### src/rtl/muldiv_unit.sv
// Iterative multiply/divide unit for MULT, MULTU, DIV and DIVU.
// One result bit per cycle; signed ops run on magnitudes and are sign-fixed in FIXUP.
module muldiv_unit #(
    parameter int unsigned WIDTH = 32
) (
    input  logic             clk,
    input  logic             reset_n,
    input  logic             start,
    input  logic [1:0]       funct,
    input  logic [WIDTH-1:0] a,
    input  logic [WIDTH-1:0] b,
    input  logic             flush,
    output logic             busy,
    output logic             done,
    output logic [WIDTH-1:0] hi,
    output logic [WIDTH-1:0] lo
);

    localparam int unsigned CntW = (WIDTH > 1) ? $clog2(WIDTH) : 1;

    typedef enum logic [1:0] {StIdle, StCalc, StFixup} state_e;

    state_e                 state_q, state_d;
    logic [CntW-1:0]        cnt_q;
    logic [2*WIDTH-1:0]     acc_q;
    logic [WIDTH-1:0]       rem_q;
    logic [WIDTH-1:0]       opnd_q;
    logic                   is_div_q, res_neg_q, rem_neg_q, div0_q;
    logic [WIDTH-1:0]       hi_q, lo_q;
    logic                   done_q;

    logic                   a_neg, b_neg, div_op, div_zero, accept, last_iter;
    logic [WIDTH-1:0]       a_mag, b_mag;
    logic [WIDTH:0]         mul_sum, div_shift;
    logic                   div_ge;
    logic [WIDTH-1:0]       div_sub;
    logic [2*WIDTH-1:0]     prod_fix, result;
    logic [WIDTH-1:0]       quo_fix, rem_fix;

    // Operand conditioning at issue; -MIN wraps to MIN, which is its correct unsigned magnitude.
    always_comb begin
        a_neg     = ~funct[0] & a[WIDTH-1];
        b_neg     = ~funct[0] & b[WIDTH-1];
        a_mag     = a_neg ? -a : a;
        b_mag     = b_neg ? -b : b;
        div_op    = funct[1];
        div_zero  = div_op && (b == '0);
        accept    = (state_q == StIdle) && start && !flush;
        last_iter = (cnt_q == CntW'(WIDTH - 1));
    end

    // Shift-add multiply keeps the multiplier in acc low half; restoring divide shifts the
    // dividend out of acc low half while quotient bits shift in behind it.
    always_comb begin
        mul_sum   = {1'b0, acc_q[2*WIDTH-1:WIDTH]} + (acc_q[0] ? {1'b0, opnd_q} : '0);
        div_shift = {rem_q, acc_q[WIDTH-1]};
        div_ge    = div_shift >= {1'b0, opnd_q};
        div_sub   = div_shift[WIDTH-1:0] - opnd_q;
    end

    always_comb begin
        prod_fix = res_neg_q ? -acc_q : acc_q;
        quo_fix  = res_neg_q ? -acc_q[WIDTH-1:0] : acc_q[WIDTH-1:0];
        rem_fix  = rem_neg_q ? -rem_q : rem_q;
        if (div0_q) begin
            result = acc_q;
        end else if (is_div_q) begin
            result = {rem_fix, quo_fix};
        end else begin
            result = prod_fix;
        end
    end

    always_ff @(posedge clk or negedge reset_n) begin
        if (!reset_n) begin
            state_q <= StIdle;
        end else begin
            state_q <= state_d;
        end
    end

    always_comb begin
        state_d = state_q;
        if (flush) begin
            state_d = StIdle;
        end else begin
            case (state_q)
                StIdle:  if (start) state_d = div_zero ? StFixup : StCalc;
                StCalc:  if (last_iter) state_d = StFixup;
                StFixup: state_d = StIdle;
                default: state_d = StIdle;
            endcase
        end
    end

    always_comb begin
        busy = (state_q != StIdle);
        done = done_q;
        hi   = hi_q;
        lo   = lo_q;
    end

    always_ff @(posedge clk or negedge reset_n) begin
        if (!reset_n) begin
            cnt_q     <= '0;
            acc_q     <= '0;
            rem_q     <= '0;
            opnd_q    <= '0;
            is_div_q  <= 1'b0;
            res_neg_q <= 1'b0;
            rem_neg_q <= 1'b0;
            div0_q    <= 1'b0;
            hi_q      <= '0;
            lo_q      <= '0;
            done_q    <= 1'b0;
        end else begin
            done_q <= 1'b0;
            if (accept) begin
                cnt_q     <= '0;
                rem_q     <= '0;
                is_div_q  <= div_op;
                res_neg_q <= a_neg ^ b_neg;
                rem_neg_q <= a_neg;
                div0_q    <= div_zero;
                if (div_zero) begin
                    acc_q <= {a, {WIDTH{1'b1}}};
                end else if (div_op) begin
                    acc_q  <= {{WIDTH{1'b0}}, a_mag};
                    opnd_q <= b_mag;
                end else begin
                    acc_q  <= {{WIDTH{1'b0}}, b_mag};
                    opnd_q <= a_mag;
                end
            end else if (state_q == StCalc && !flush) begin
                cnt_q <= cnt_q + CntW'(1);
                if (is_div_q) begin
                    rem_q             <= div_ge ? div_sub : div_shift[WIDTH-1:0];
                    acc_q[WIDTH-1:0]  <= {acc_q[WIDTH-2:0], div_ge};
                end else begin
                    acc_q <= {mul_sum, acc_q[WIDTH-1:1]};
                end
            end else if (state_q == StFixup && !flush) begin
                hi_q   <= result[2*WIDTH-1:WIDTH];
                lo_q   <= result[WIDTH-1:0];
                done_q <= 1'b1;
            end
        end
    end

endmodule

### config.mk
export PLATFORM = asap7
export DESIGN_NAME = muldiv_unit
export DESIGN_NICKNAME = d
export VERILOG_FILES = /design/src/rtl/muldiv_unit.sv
export SDC_FILE = /design/constraint.sdc
export NUM_CORES = 1
export LEC_CHECK = 0
export BUFFER_PORTS_ARGS = -buffer_cell BUFx2_ASAP7_75t_R
export CAP_MARGIN = 20
export CELL_PAD_IN_SITES_DETAIL_PLACEMENT = 1
export CELL_PAD_IN_SITES_GLOBAL_PLACEMENT = 1
export CORE_MARGIN = 1.2
export CORE_UTILIZATION = 36
export CORNER = BC
export CTS_CLUSTER_DIAMETER = 20
export CTS_CLUSTER_SIZE = 28
export DETAILED_ROUTE_END_ITERATION = 10
export PLACE_DENSITY = 0.7
export SYNTH_ARGS = -nofsm -noshare
export SYNTH_HDL_FRONTEND = slang
export SYNTH_SLANG_ARGS = --single-unit
export TNS_END_PERCENT = 30
### constraint.sdc
# times in ps, capacitances in fF
create_clock -name clk -period 820 [get_ports clk]
set_clock_uncertainty 10 [all_clocks]
set_input_delay 123 -clock clk [delete_from_list [all_inputs] [get_ports clk]]
set_output_delay 123 -clock clk [all_outputs]
set_load 3 [all_outputs]
== After elaboration in Yosys (flattened, before gate mapping) ==
Index checks and enable logic that the tools add are counted.

* Muxes and demuxes: 29
* Bitwise logic cells: 7
* $add $sub $neg: 8
* Reductions and logical operators: 16
* Magnitude comparators: 1
* Equality and inequality tests: 6

{| class="wikitable"
|+ Operator list
! operator !! number
|-
| $mux W32 || 13
|-
| $mux W64 || 6
|-
| $neg A32 Y32 || 4
|-
| $neg A64 Y64 || 1
|-
| $add A32 B32 Y33 || 1
|-
| $ge A33 B32 Y1 || 1
|-
| $logic_not A32 Y1 || 1
|-
| $sub A32 B32 Y32 || 1
|-
| $mux W5 || 2
|-
| $mux W2 || 4
|-
| $reduce_and A2 Y1 || 4
|-
| $ne A3 B3 Y1 const B || 2
|-
| $reduce_bool A2 Y1 || 3
|-
| $add A5 B1 Y5 const B || 1
|-
| $eq A5 B5 Y1 const B || 1
|-
| $logic_and A1 B1 Y1 || 5
|-
| $not A1 Y1 || 4
|-
| $pmux W2 S2 || 1
|-
| $mux W1 || 3
|-
| $reduce_and A3 Y1 || 1
|-
| $and A1 B1 Y1 || 2
|-
| $eq A2 B1 Y1 const B || 1
|-
| $eq A2 B2 Y1 const B || 1
|-
| $logic_not A2 Y1 || 1
|-
| 3 further kinds || 3
|}

* Word-level logic and storage cells: 80
* Register bits: 204

== Longest topological paths before layout ==
Gate-level depths: netlist (run 1).

* Depth in word-level cells: 6
* Depth in mapped cells: 20

== Worst setup path after synthesis (run 1) ==
OpenSTA, ideal clock, no wires.

* Path kind: reg2reg
* Start: reg acc_q[0]
* End: reg acc_q[57]
* Cell stages (with the launch flop): 21
* Buffers on the path: 8
* Setup slack: 287.5 ps
* Period minus slack after synthesis: 532.5 ps
* Arrival time: 507.6 ps
* Cells stage by stage: DFFASRHQNx1 > BUFx3 > BUFx3 > BUFx2 > BUFx2 > BUFx2 > BUFx3 > BUFx2 > BUFx2 > OR2x2 > FAx1 > OA211x2 > AO32x1 > OAI21x1 > AO32x1 > AO222x2 > OA211x2 > OR3x1 > OA21x2 > XNOR2x2 > AO221x1

* Longest elaborated chain between the ends: 5

{| class="wikitable"
|+ RTL lines
! element !! line !! text
|-
| start, declared || 25 || <nowiki>logic [2*WIDTH-1:0] acc_q;</nowiki>
|-
| start signal, assigned || 126 || <nowiki>acc_q <= {a, {WIDTH{1'b1}}};</nowiki>
|-
| start signal, assigned || 128 || <nowiki>acc_q <= {{WIDTH{1'b0}}, a_mag};</nowiki>
|-
| start signal, assigned || 131 || <nowiki>acc_q <= {{WIDTH{1'b0}}, b_mag};</nowiki>
|-
| $mux W32 || 55 || <nowiki>mul_sum = {1'b0, acc_q[2*WIDTH-1:WIDTH]} + (acc_q[0] ? {1'b0, opnd_q} : '0);</nowiki>
|-
| $add A32 B32 Y33 || 55 ||
|-
| $mux W32 || 136 || <nowiki>if (is_div_q) begin</nowiki>
|-
| $mux W64 || 134 || <nowiki>end else if (state_q == StCalc && !flush) begin</nowiki>
|-
| $mux W64 || 118 || <nowiki>if (accept) begin</nowiki>
|}

Every way passes these cells. The select of a mux whose other input is x is not followed.
A chain may end at the register's enable or synchronous reset.

== Worst setup path after layout (run 1) ==
Same ends and word-level chain as after synthesis.

==> results.json, run 1 <==
{
  "outcome": "finished, violations left",
  "violations": "slew limit",
  "dpl_cell_area_um2": 315,
  "layout.nets": 2658,
  "grt_usage": 0.116,
  "maxSlewViolCount": 33,
  "synth-seq-cells": 204,
  "worst_setup_path_end_kind": "flop",
  "worstMarginPinSlew_ps": 369,
  "cpPeakStageDelay_ps": 106,
  "dr_wl_m3_um": 4830,
  "ctsHtreeMaxLevel": 1,
  "drv_cap": 0,
  "ys.flop_type": "DFFASRHQNx1",
  "clk_pin_slew_worst_paths_ps": 21,
  "hold_viol": 0,
  "hold_path.class": "flop to flop",
  "wl_m2_um": 3680,
  "worstPathRequired_ps": 862,
  "crit_type": "flop to flop",
  "synth_top_area_cell": "DFFASRHQNx1",
  "start_util": 0.365,
  "grt_pass1_vias": 21500,
  "numPortBuffers": 135,
  "synth_cell_types": 44,
  "area_growth_pct": 5.79,
  "synth_area_leaders": "DFFASRHQNx1 (26%), XNOR2x2 (11%), AO21x1 (8.3%), AND2x2 (5.9%), BUFx2 (4.3%)",
  "timing.fmax_mhz": 1860,
  "yosysSeqAreaShare": 0.257,
  "antenna_left": 0,
  "die_y_um": 31.3,
  "grt_pass1_wl_um": 13800,
  "holdBufCountCts": 0,
  "detailedPlace.worstSlack_ps": 327,
  "cts.sinks": 204,
  "cp_common_cell": "AO32x1",
  "place_congestion": 0.611,
  "grt_start_max_net_pins": 85,
  "place_inst": 2839,
  "final_cells": 2852,
  "async_flop_share": 1.00,
  "power_leakage_nw": 198,
  "drc_errors": 0,
  "grt_overflow": 0,
  "synth_area_um2": 301,
  "ctsLongestPathBuffers": 3,
  "finalInstanceArea_um2": 318,
  "cts_resized": 0,
  "tns_ps": 0,
  "dp_hpwl_um": 7590,
  "start_kind": "flop",
  "ys_warn_count": 1,
  "nFillCells": 5083,
  "synth_top_area_share": 0.257,
  "cts-root-buf": "BUFx8",
  "numCtsBuffers": 11,
  "synth.avg_cell_area_um2": 0.125,
  "drt_iter0_drc": 578,
  "die_area_um2": 981,
  "period_needed_ps": 538,
  "cts_setup_buffers": 0,
  "cts_tree": "done",
  "antennaDiodeCount": 0,
  "drive_above_1_share": 0.370,
  "coreArea_um2": 825,
  "setup_viol": 0,
  "vias": 24600,
  "critPathArrivalTime_ps": 580,
  "row_count": 106,
  "insertion_delay_ps": 66,
  "wl_per_cell_um": 3.43,
  "via_per_inst": 8.64,
  "ios": 136,
  "peakVddDrop_v": 0.00262,
  "setup_ws_ps": 282,
  "slew_headroom": -0.154,
  "p_per_area_nw_per_um2": 6780,
  "routed_wl_um": 9790,
  "crit_chain": "BUFx6f, INVx1, AO32x1, OAI21x1, AO32x1, AO222x2, OA211x2, OR3x1, OA21x2, XNOR2x2, AO221x1",
  "rsz0062_at_grt": "false",
  "dr_wl_m4_um": 1080,
  "first_pass_iters": 4,
  "fp.dieW_um": 31.3,
  "finalCritPeriodShare": 0.656,
  "crit_fanout": 84,
  "syn-instance-count": 2413,
  "cp_slowest_cell": "INVx1"
}
-- layer usage --
layer	up-vias	track usage	part of all wire
M1	8537	-	-
M2	14200	0.271	0.38
M3	1712	0.242	0.49
M4	175	0.0308	0.11
M5	2	0.0163	0.020
M6	0	0	0
M7	-	0	0
-- cells by family (layout without fill, tap and decap cells) --
| family | count (synthesis) | count (layout) | synth area share |
|---|---|---|---|
| compound gates | 737 | 737 | 0.270 |
| xor+xnor | 277 | 277 | 0.148 |
| fa+ha+maj | 40 | 40 | 0.0179 |
| buf+inv | 402 | 372 | 0.0781 |
| flops | 204 | 204 | 0.257 |
| other cells | 1 | 204 | 0.000145 |
| simple gates | 752 | 752 | 0.229 |
-- layout by cell type, fill, tap and decap left out, types with 52 or more instances in the layout --
master | Yosys | layout
XNOR2x2 | 215 | 215
NOR2x1 | 81 | 81
INVx1 | 208 | 206
OR2x2 | 55 | 55
DFFASRHQNx1 | 204 | 204
XOR2x2 | 61 | 61
AND3x1 | 105 | 105
NAND2x1 | 125 | 125
OA21x2 | 100 | 100
AO21x1 | 286 | 286
BUFx2 | 179 | 134
OA211x2 | 74 | 74
OR3x1 | 84 | 84
AND2x2 | 202 | 202
TIEHIx1 | 1 | 204
AO32x1 | 52 | 52
-- worst paths after layout --
| kind | startpoint | end | slack (ps) | depth (start not counted) |
|---|---|---|---|---|
| max | acc_q[0]$_DFFE_PN0P_ | acc_q[57]$_DFFE_PN0P_ | 282 | 11 |
| min | hi[0]$_DFFE_PN0P_ | hi[0]$_DFFE_PN0P_ | 30 | 1 |
| max reg2reg | acc_q[0]$_DFFE_PN0P_ | acc_q[57]$_DFFE_PN0P_ | 282 | 11 |
| min reg2reg | hi[0]$_DFFE_PN0P_ | hi[0]$_DFFE_PN0P_ | 30 | 1 |
| max in group asynchronous | reset_n | acc_q[61]$_DFFE_PN0P_ | 596 | 2 |
| min in group asynchronous | reset_n | acc_q[12]$_DFFE_PN0P_ | 65 | 1 |
-- critical path, delay by kind of cell (launching register included) --
family / cells / cell delay, ps
AND/OR/NAND/NOR: 1 / 23
flip-flops: 1 / 67
XOR/XNOR: 1 / 21
buffers and inverters: 2 / 135
AO/OA/AOI/OAI: 7 / 174
-- power by group --
| group | switching, mW | internal, mW | total (mW) |
|---|---|---|---|
| Sequential | 0.228 | 0.384 | 0.612 |
| Clock | 0.141 | 0.115 | 0.255 |
| Combinational | 0.570 | 0.722 | 1.29 |
| Total | 0.939 | 1.22 | 2.16 |
-- through the flow --
step / util / power (mW) / hold slack [ps]
final: 0.386 / 2.16 / 30.0
after global routing: 0.386 / 2.21 / 32.4
after CTS: 0.386 / 2.13 / 31.0
after detailed placement: 0.381 / 1.88 / 30.9
after global placement: 0.381 / 1.87 / 29.6
after floorplan: - / 1.71 / 27.3
-- sequential cells by signal (all words and copies together), names as in the netlist, 2 cells and up --
signal / flops
acc_q: 64
cnt_q: 5
hi: 32
lo: 32
opnd_q: 32
rem_q: 32
state_q: 2
-- cells in the mapped netlist (16+ instances only) --
master       instances
OA211x2             74
AO221x1             42
BUFx2              179
OAI21x1             47
AND4x1              46
NOR2x1              81
OA21x2             100
AOI21x1             28
OR3x1               84
NAND2x1            125
AO32x1              52
OAI22x1             16
AND3x1             105
OR2x2               55
XNOR2x2            215
AND2x2             202
AO21x1             286
INVx1              208
OR4x1               22
XOR2x2              61
OA22x2              18
DFFASRHQNx1        204
AO22x1              34
MAJx2               38
-- final cells by class --
class / count / area [um^2] / share of cell area
Clock buffer: 12 / 3.27 / 0.0103
Multi-Input combinational cell: 1806 / 200 / 0.628
Tie cell: 204 / 8.92 / 0.0280
Tap cell: 266 / 7.76 / 0.0244
Sequential cell: 204 / 77.3 / 0.243
Inverter: 208 / 9.13 / 0.0287
Timing Repair Buffer: 151 / 11.5 / 0.0361
Clock inverter: 1 / 0.408 / 0.00128
Power figures use the tool's default switching activity.
==> inputs of run 2 (changes only) <==
clock period = 510 ps   (was 820 ps; I/O delays follow)
==> results.json, run 2 (synthesis results as in run 1) <==
{
  "grt_usage": 0.117,
  "grt_pass1_vias": 21900,
  "insertion_delay_ps": 66,
  "worst_setup_path_end_kind": "flop",
  "vias": 25000,
  "power_switching_share": 0.435,
  "rsz0062_at_grt": "false",
  "hold_viol": 0,
  "r2r-end": "hi[17]$_DFFE_PN0P_",
  "ios": 136,
  "slew_headroom": 0.269,
  "mostFrequentLayoutCells": "AO21x1 (286), XNOR2x2 (215), INVx1 (206)",
  "worstMarginPinSlew_ps": 234,
  "row_count": 106,
  "dp_hpwl_um": 7680,
  "m3_usage": 0.239,
  "period_needed_ps": 421,
  "via_per_inst": 8.71,
  "numCtsBuffers": 11,
  "drive_above_1_share": 0.376,
  "power_leakage_nw": 200,
  "numPortBuffers": 135,
  "regMostFlops": "acc_q",
  "cts.sinks": 204,
  "ctsLongestPathBuffers": 3,
  "cts-root-buf": "BUFx8",
  "first_pass_iters": 4,
  "final_util": 0.389,
  "nFillCells": 5111,
  "p_sw_mw": 1.51,
  "timing.fmax_mhz": 2380,
  "power.internal_mw": 1.95,
  "drv_cap": 0,
  "ctsHtreeMaxLevel": 1,
  "tns_ps": 0,
  "rr_startpoint": "acc_q[1]$_DFFE_PN0P_",
  "r2r_cells": 11,
  "drc_errors": 0,
  "crit_type": "flop to flop",
  "largest_reg_flops": 64,
  "layout_commonest_cell": "AO21x1",
  "p_per_area_nw_per_um2": 10800,
  "start_util": 0.365,
  "antennaDiodeCount": 0,
  "critPathArrivalTime_ps": 468,
  "die_area_um2": 981,
  "outcome": "completed",
  "layout.nets": 2680,
  "area_growth_pct": 6.51,
  "routed_wl_um": 9880,
  "p_comb_frac": 0.607,
  "clk_pin_slew_worst_paths_ps": 17,
  "busiest_layer": "M2",
  "setup_viol": 0,
  "fp.dieW_um": 31.3,
  "grt_overflow": 0,
  "die_y_um": 31.3,
  "cts_tree": "done",
  "crit_fanout": 10,
  "maxSlewViolCount": 0,
  "use_m4": 0.0266,
  "worstPathRequired_ps": 557,
  "clockPowerShare": 0.117,
  "start_kind": "flop",
  "holdBufCountCts": 0,
  "antenna_left": 0,
  "rrSetupSlack_ps": 89,
  "finalCritPeriodShare": 0.825,
  "cts_resized": 0,
  "coreArea_um2": 825,
  "grt_start_max_net_pins": 69,
  "grtUsagem2": 0.284,
  "cts_setup_buffers": 0,
  "peakVddDrop_v": 0.00382,
  "grt_pass1_wl_um": 14000,
  "hold_path.class": "input port to async pin",
  "wl_per_cell_um": 3.44,
  "seq_power_share": 0.276,
  "drt_iter0_drc": 689,
  "place_congestion": 0.630
}
run 2: cell count changes in the layout (fill, tap and decap cells not counted), sizes merged:
cell,previous run,this run
BUF,163,185
CKINVDC,1,2
run 2: metrics by stage:
stage	cell area (um^2)	worst slack, ps	hold slack (ps)	power, mW	instances
floorplan	310	0.818	27.3	2.76	2616
global placement	317	73.6	29.5	3.01	2861
detailed placement	317	68.5	29.6	3.03	2861
CTS	321	99.8	15.4	3.43	2875
global route	321	87.2	15.8	3.54	2875
finish	321	89.3	13.8	3.46	2875
run 2: worst max-delay path by stage:
stage	from	to	slack, ps	depth (start not counted)
floorplan	acc_q[0]$_DFFE_PN0P_	acc_q[57]$_DFFE_PN0P_	0.8	20
global placement	b[0]	acc_q[28]$_DFFE_PN0P_	74	11
detailed placement	b[0]	acc_q[28]$_DFFE_PN0P_	68	11
CTS	acc_q[1]$_DFFE_PN0P_	hi[17]$_DFFE_PN0P_	100	11
global route	acc_q[1]$_DFFE_PN0P_	hi[17]$_DFFE_PN0P_	87	11
finish	acc_q[1]$_DFFE_PN0P_	hi[17]$_DFFE_PN0P_	89	11
run 2: cell type report:
class	instances	area, um^2	area share
Inverter	208	9.13	0.0285
Tie cell	204	8.92	0.0278
Clock buffer	12	3.16	0.00987
Timing Repair Buffer	173	13.5	0.0422
Clock inverter	2	0.642	0.00200
Sequential cell	204	77.3	0.241
Tap cell	266	7.76	0.0242
Multi-Input combinational cell	1806	200	0.624
run 2: worst max-delay path, stage by stage (launching register included):
cell,delay (ps)
DFFASRHQNx1,70
AND5x2,42
AND5x2,42
AND4x1,51
AND2x2,32
AND3x1,26
AO21x1,30
OAI21x1,18
AND3x1,17
OA21x2,16
OR4x1,33
OA21x2,17
run 2: layer usage:
layer,routed length (um),part of all wire
M5,232,0.023
M7,0,0
M3,4770,0.48
M6,1,0.00010
M4,1090,0.11
M2,3790,0.38
run 2: power by group through the flow:
stage	clock [mW]	sequential, mW	combinational (mW)
global placement	0	0.955	2.05
detailed placement	0	0.959	2.07
CTS	0.407	0.946	2.08
global route	0.422	0.962	2.16
floorplan	0	0.712	2.05
finish	0.405	0.955	2.10
==> inputs of run 3 (changes only) <==
clock period = 430 ps   (was 510 ps; I/O delays follow)
==> results.json, run 3 (synthesis results as in run 1) <==
{
  "outcome": "completed",
  "ios": 136,
  "dp_hpwl_um": 8010,
  "dpl_cell_area_um2": 322,
  "maxSlewViolCount": 0,
  "mostFrequentLayoutCells": "AO21x1 (286), XNOR2x2 (215), INVx1 (206)",
  "hold_path.class": "input port to async pin",
  "crit_path_end": "acc_q[57]$_DFFE_PN0P_",
  "drc_errors": 0,
  "row_count": 106,
  "critPathArrivalTime_ps": 466,
  "clk_pin_slew_worst_paths_ps": 17,
  "setup_viol": 0,
  "hold_viol": 0,
  "ctsLongestPathBuffers": 3,
  "largest_reg_flops": 64,
  "wl_per_cell_um": 3.48,
  "setup_ws_ps": 1.33,
  "final_cells": 2930,
  "worstPathRequired_ps": 467,
  "cts_resized": 0,
  "die_y_um": 31.3,
  "cts_tree": "done",
  "insertion_delay_ps": 65,
  "start_kind": "flop",
  "grt_start_max_net_pins": 79,
  "place_inst": 2916,
  "holdBufCountCts": 1,
  "rsz0062_at_grt": "false",
  "grt_overflow": 0,
  "antennaDiodeCount": 0,
  "slew_headroom": 0.242,
  "grt_pass1_vias": 22300,
  "detailedPlace.worstSlack_ps": 12.7,
  "tns_ps": 0,
  "r2r_cells": 13,
  "numPortBuffers": 135,
  "r2r-end": "acc_q[57]$_DFFE_PN0P_",
  "period_needed_ps": 429,
  "via_per_inst": 8.62,
  "worstMarginPinSlew_ps": 242,
  "power_leakage_nw": 205,
  "layout.nets": 2736,
  "cts-root-buf": "BUFx8",
  "final_util": 0.394,
  "peakVddDrop_v": 0.00443,
  "drive_above_1_share": 0.389,
  "cts_setup_buffers": 0,
  "ctsHtreeMaxLevel": 1,
  "coreArea_um2": 825,
  "cts.sinks": 204,
  "first_pass_iters": 6,
  "finalCritPeriodShare": 0.997,
  "layout_commonest_cell": "AO21x1",
  "place_congestion": 0.628,
  "rrSetupSlack_ps": 1,
  "numCtsBuffers": 11,
  "vias": 25200,
  "fp.dieW_um": 31.3,
  "p_total_mw": 4.16,
  "die_area_um2": 981,
  "drv_cap": 0,
  "p_per_area_nw_per_um2": 12800,
  "antenna_left": 0,
  "crit_type": "flop to flop",
  "routed_wl_um": 10200,
  "crit_fanout": 48,
  "area_growth_pct": 8.03,
  "timing.fmax_mhz": 2330,
  "hold_slack_ps": 12.0,
  "start_util": 0.365,
  "crit_path_start": "acc_q[0]$_DFFE_PN0P_",
  "grt_usage": 0.122,
  "finalInstanceArea_um2": 325,
  "rr_startpoint": "acc_q[0]$_DFFE_PN0P_",
  "worst_setup_path_end_kind": "flop",
  "regMostFlops": "acc_q",
  "grt_pass1_wl_um": 14500,
  "drt_iter0_drc": 697
}
## run 3: changes by cell type in the layout (fill, tap and decap cells not counted), sizes merged
cell and delta:
BUF +55, CKINVDC -1, INV +1
## run 3: worst min path at each step
stage / endpoint / depth (start not counted) / start / slack [ps]
after detailed placement: hi[4]$_DFFE_PN0P_ / 1 / hi[4]$_DFFE_PN0P_ / 29
final: opnd_q[8]$_DFFE_PN0P_ / 2 / reset_n / 12
after CTS: acc_q[59]$_DFFE_PN0P_ / 2 / a[27] / 11
after global placement: hi[4]$_DFFE_PN0P_ / 1 / hi[4]$_DFFE_PN0P_ / 30
after global routing: opnd_q[8]$_DFFE_PN0P_ / 2 / reset_n / 11
after floorplan: hi[4]$_DFFE_PN0P_ / 1 / hi[4]$_DFFE_PN0P_ / 27
## run 3: layout make-up
class / instances / area [um^2]
inverters: 208 / 9.13
multi-input cells: 1806 / 200
clock buffers: 11 / 3.09
tie cells: 204 / 8.92
clock inverters: 2 / 0.452
fillers: 5092 / 500
flip-flops and latches: 204 / 77.3
repair buffers: 229 / 18.4
well taps: 266 / 7.76
## run 3: metal layers
| layer | wire (um) | global-route usage | vias to the layer above |
|---|---|---|---|
| M1 | - | - | 8695 |
| M2 | 3780 | 0.289 | 14500 |
| M3 | 4840 | 0.246 | 1863 |
| M4 | 1260 | 0.0334 | 203 |
| M5 | 296 | 0.0237 | 10 |
| M6 | 7 | 0 | 2 |
| M7 | 0 | 0 | - |
## run 3: critical path: stages (launching register included)
cell and delay [ps]:
DFFASRHQNx1 67, BUFx6f 28, BUFx3 44, NOR2x1 14, AND2x2 19, AO21x1 12, AO22x1 18, AOI22x1 10
AO222x2 38, OA211x2 32, OR3x1 23, OA21x2 13, XNOR2x2 20, AO221x1 18
## run 3: power breakdown
group | leakage (nW) | total [mW] | switching [mW] | internal (mW)
Clock | 3.32 | 0.475 | 0.266 | 0.209
Combinational | 179 | 2.65 | 1.23 | 1.42
Sequential | 22.7 | 1.03 | 0.302 | 0.732
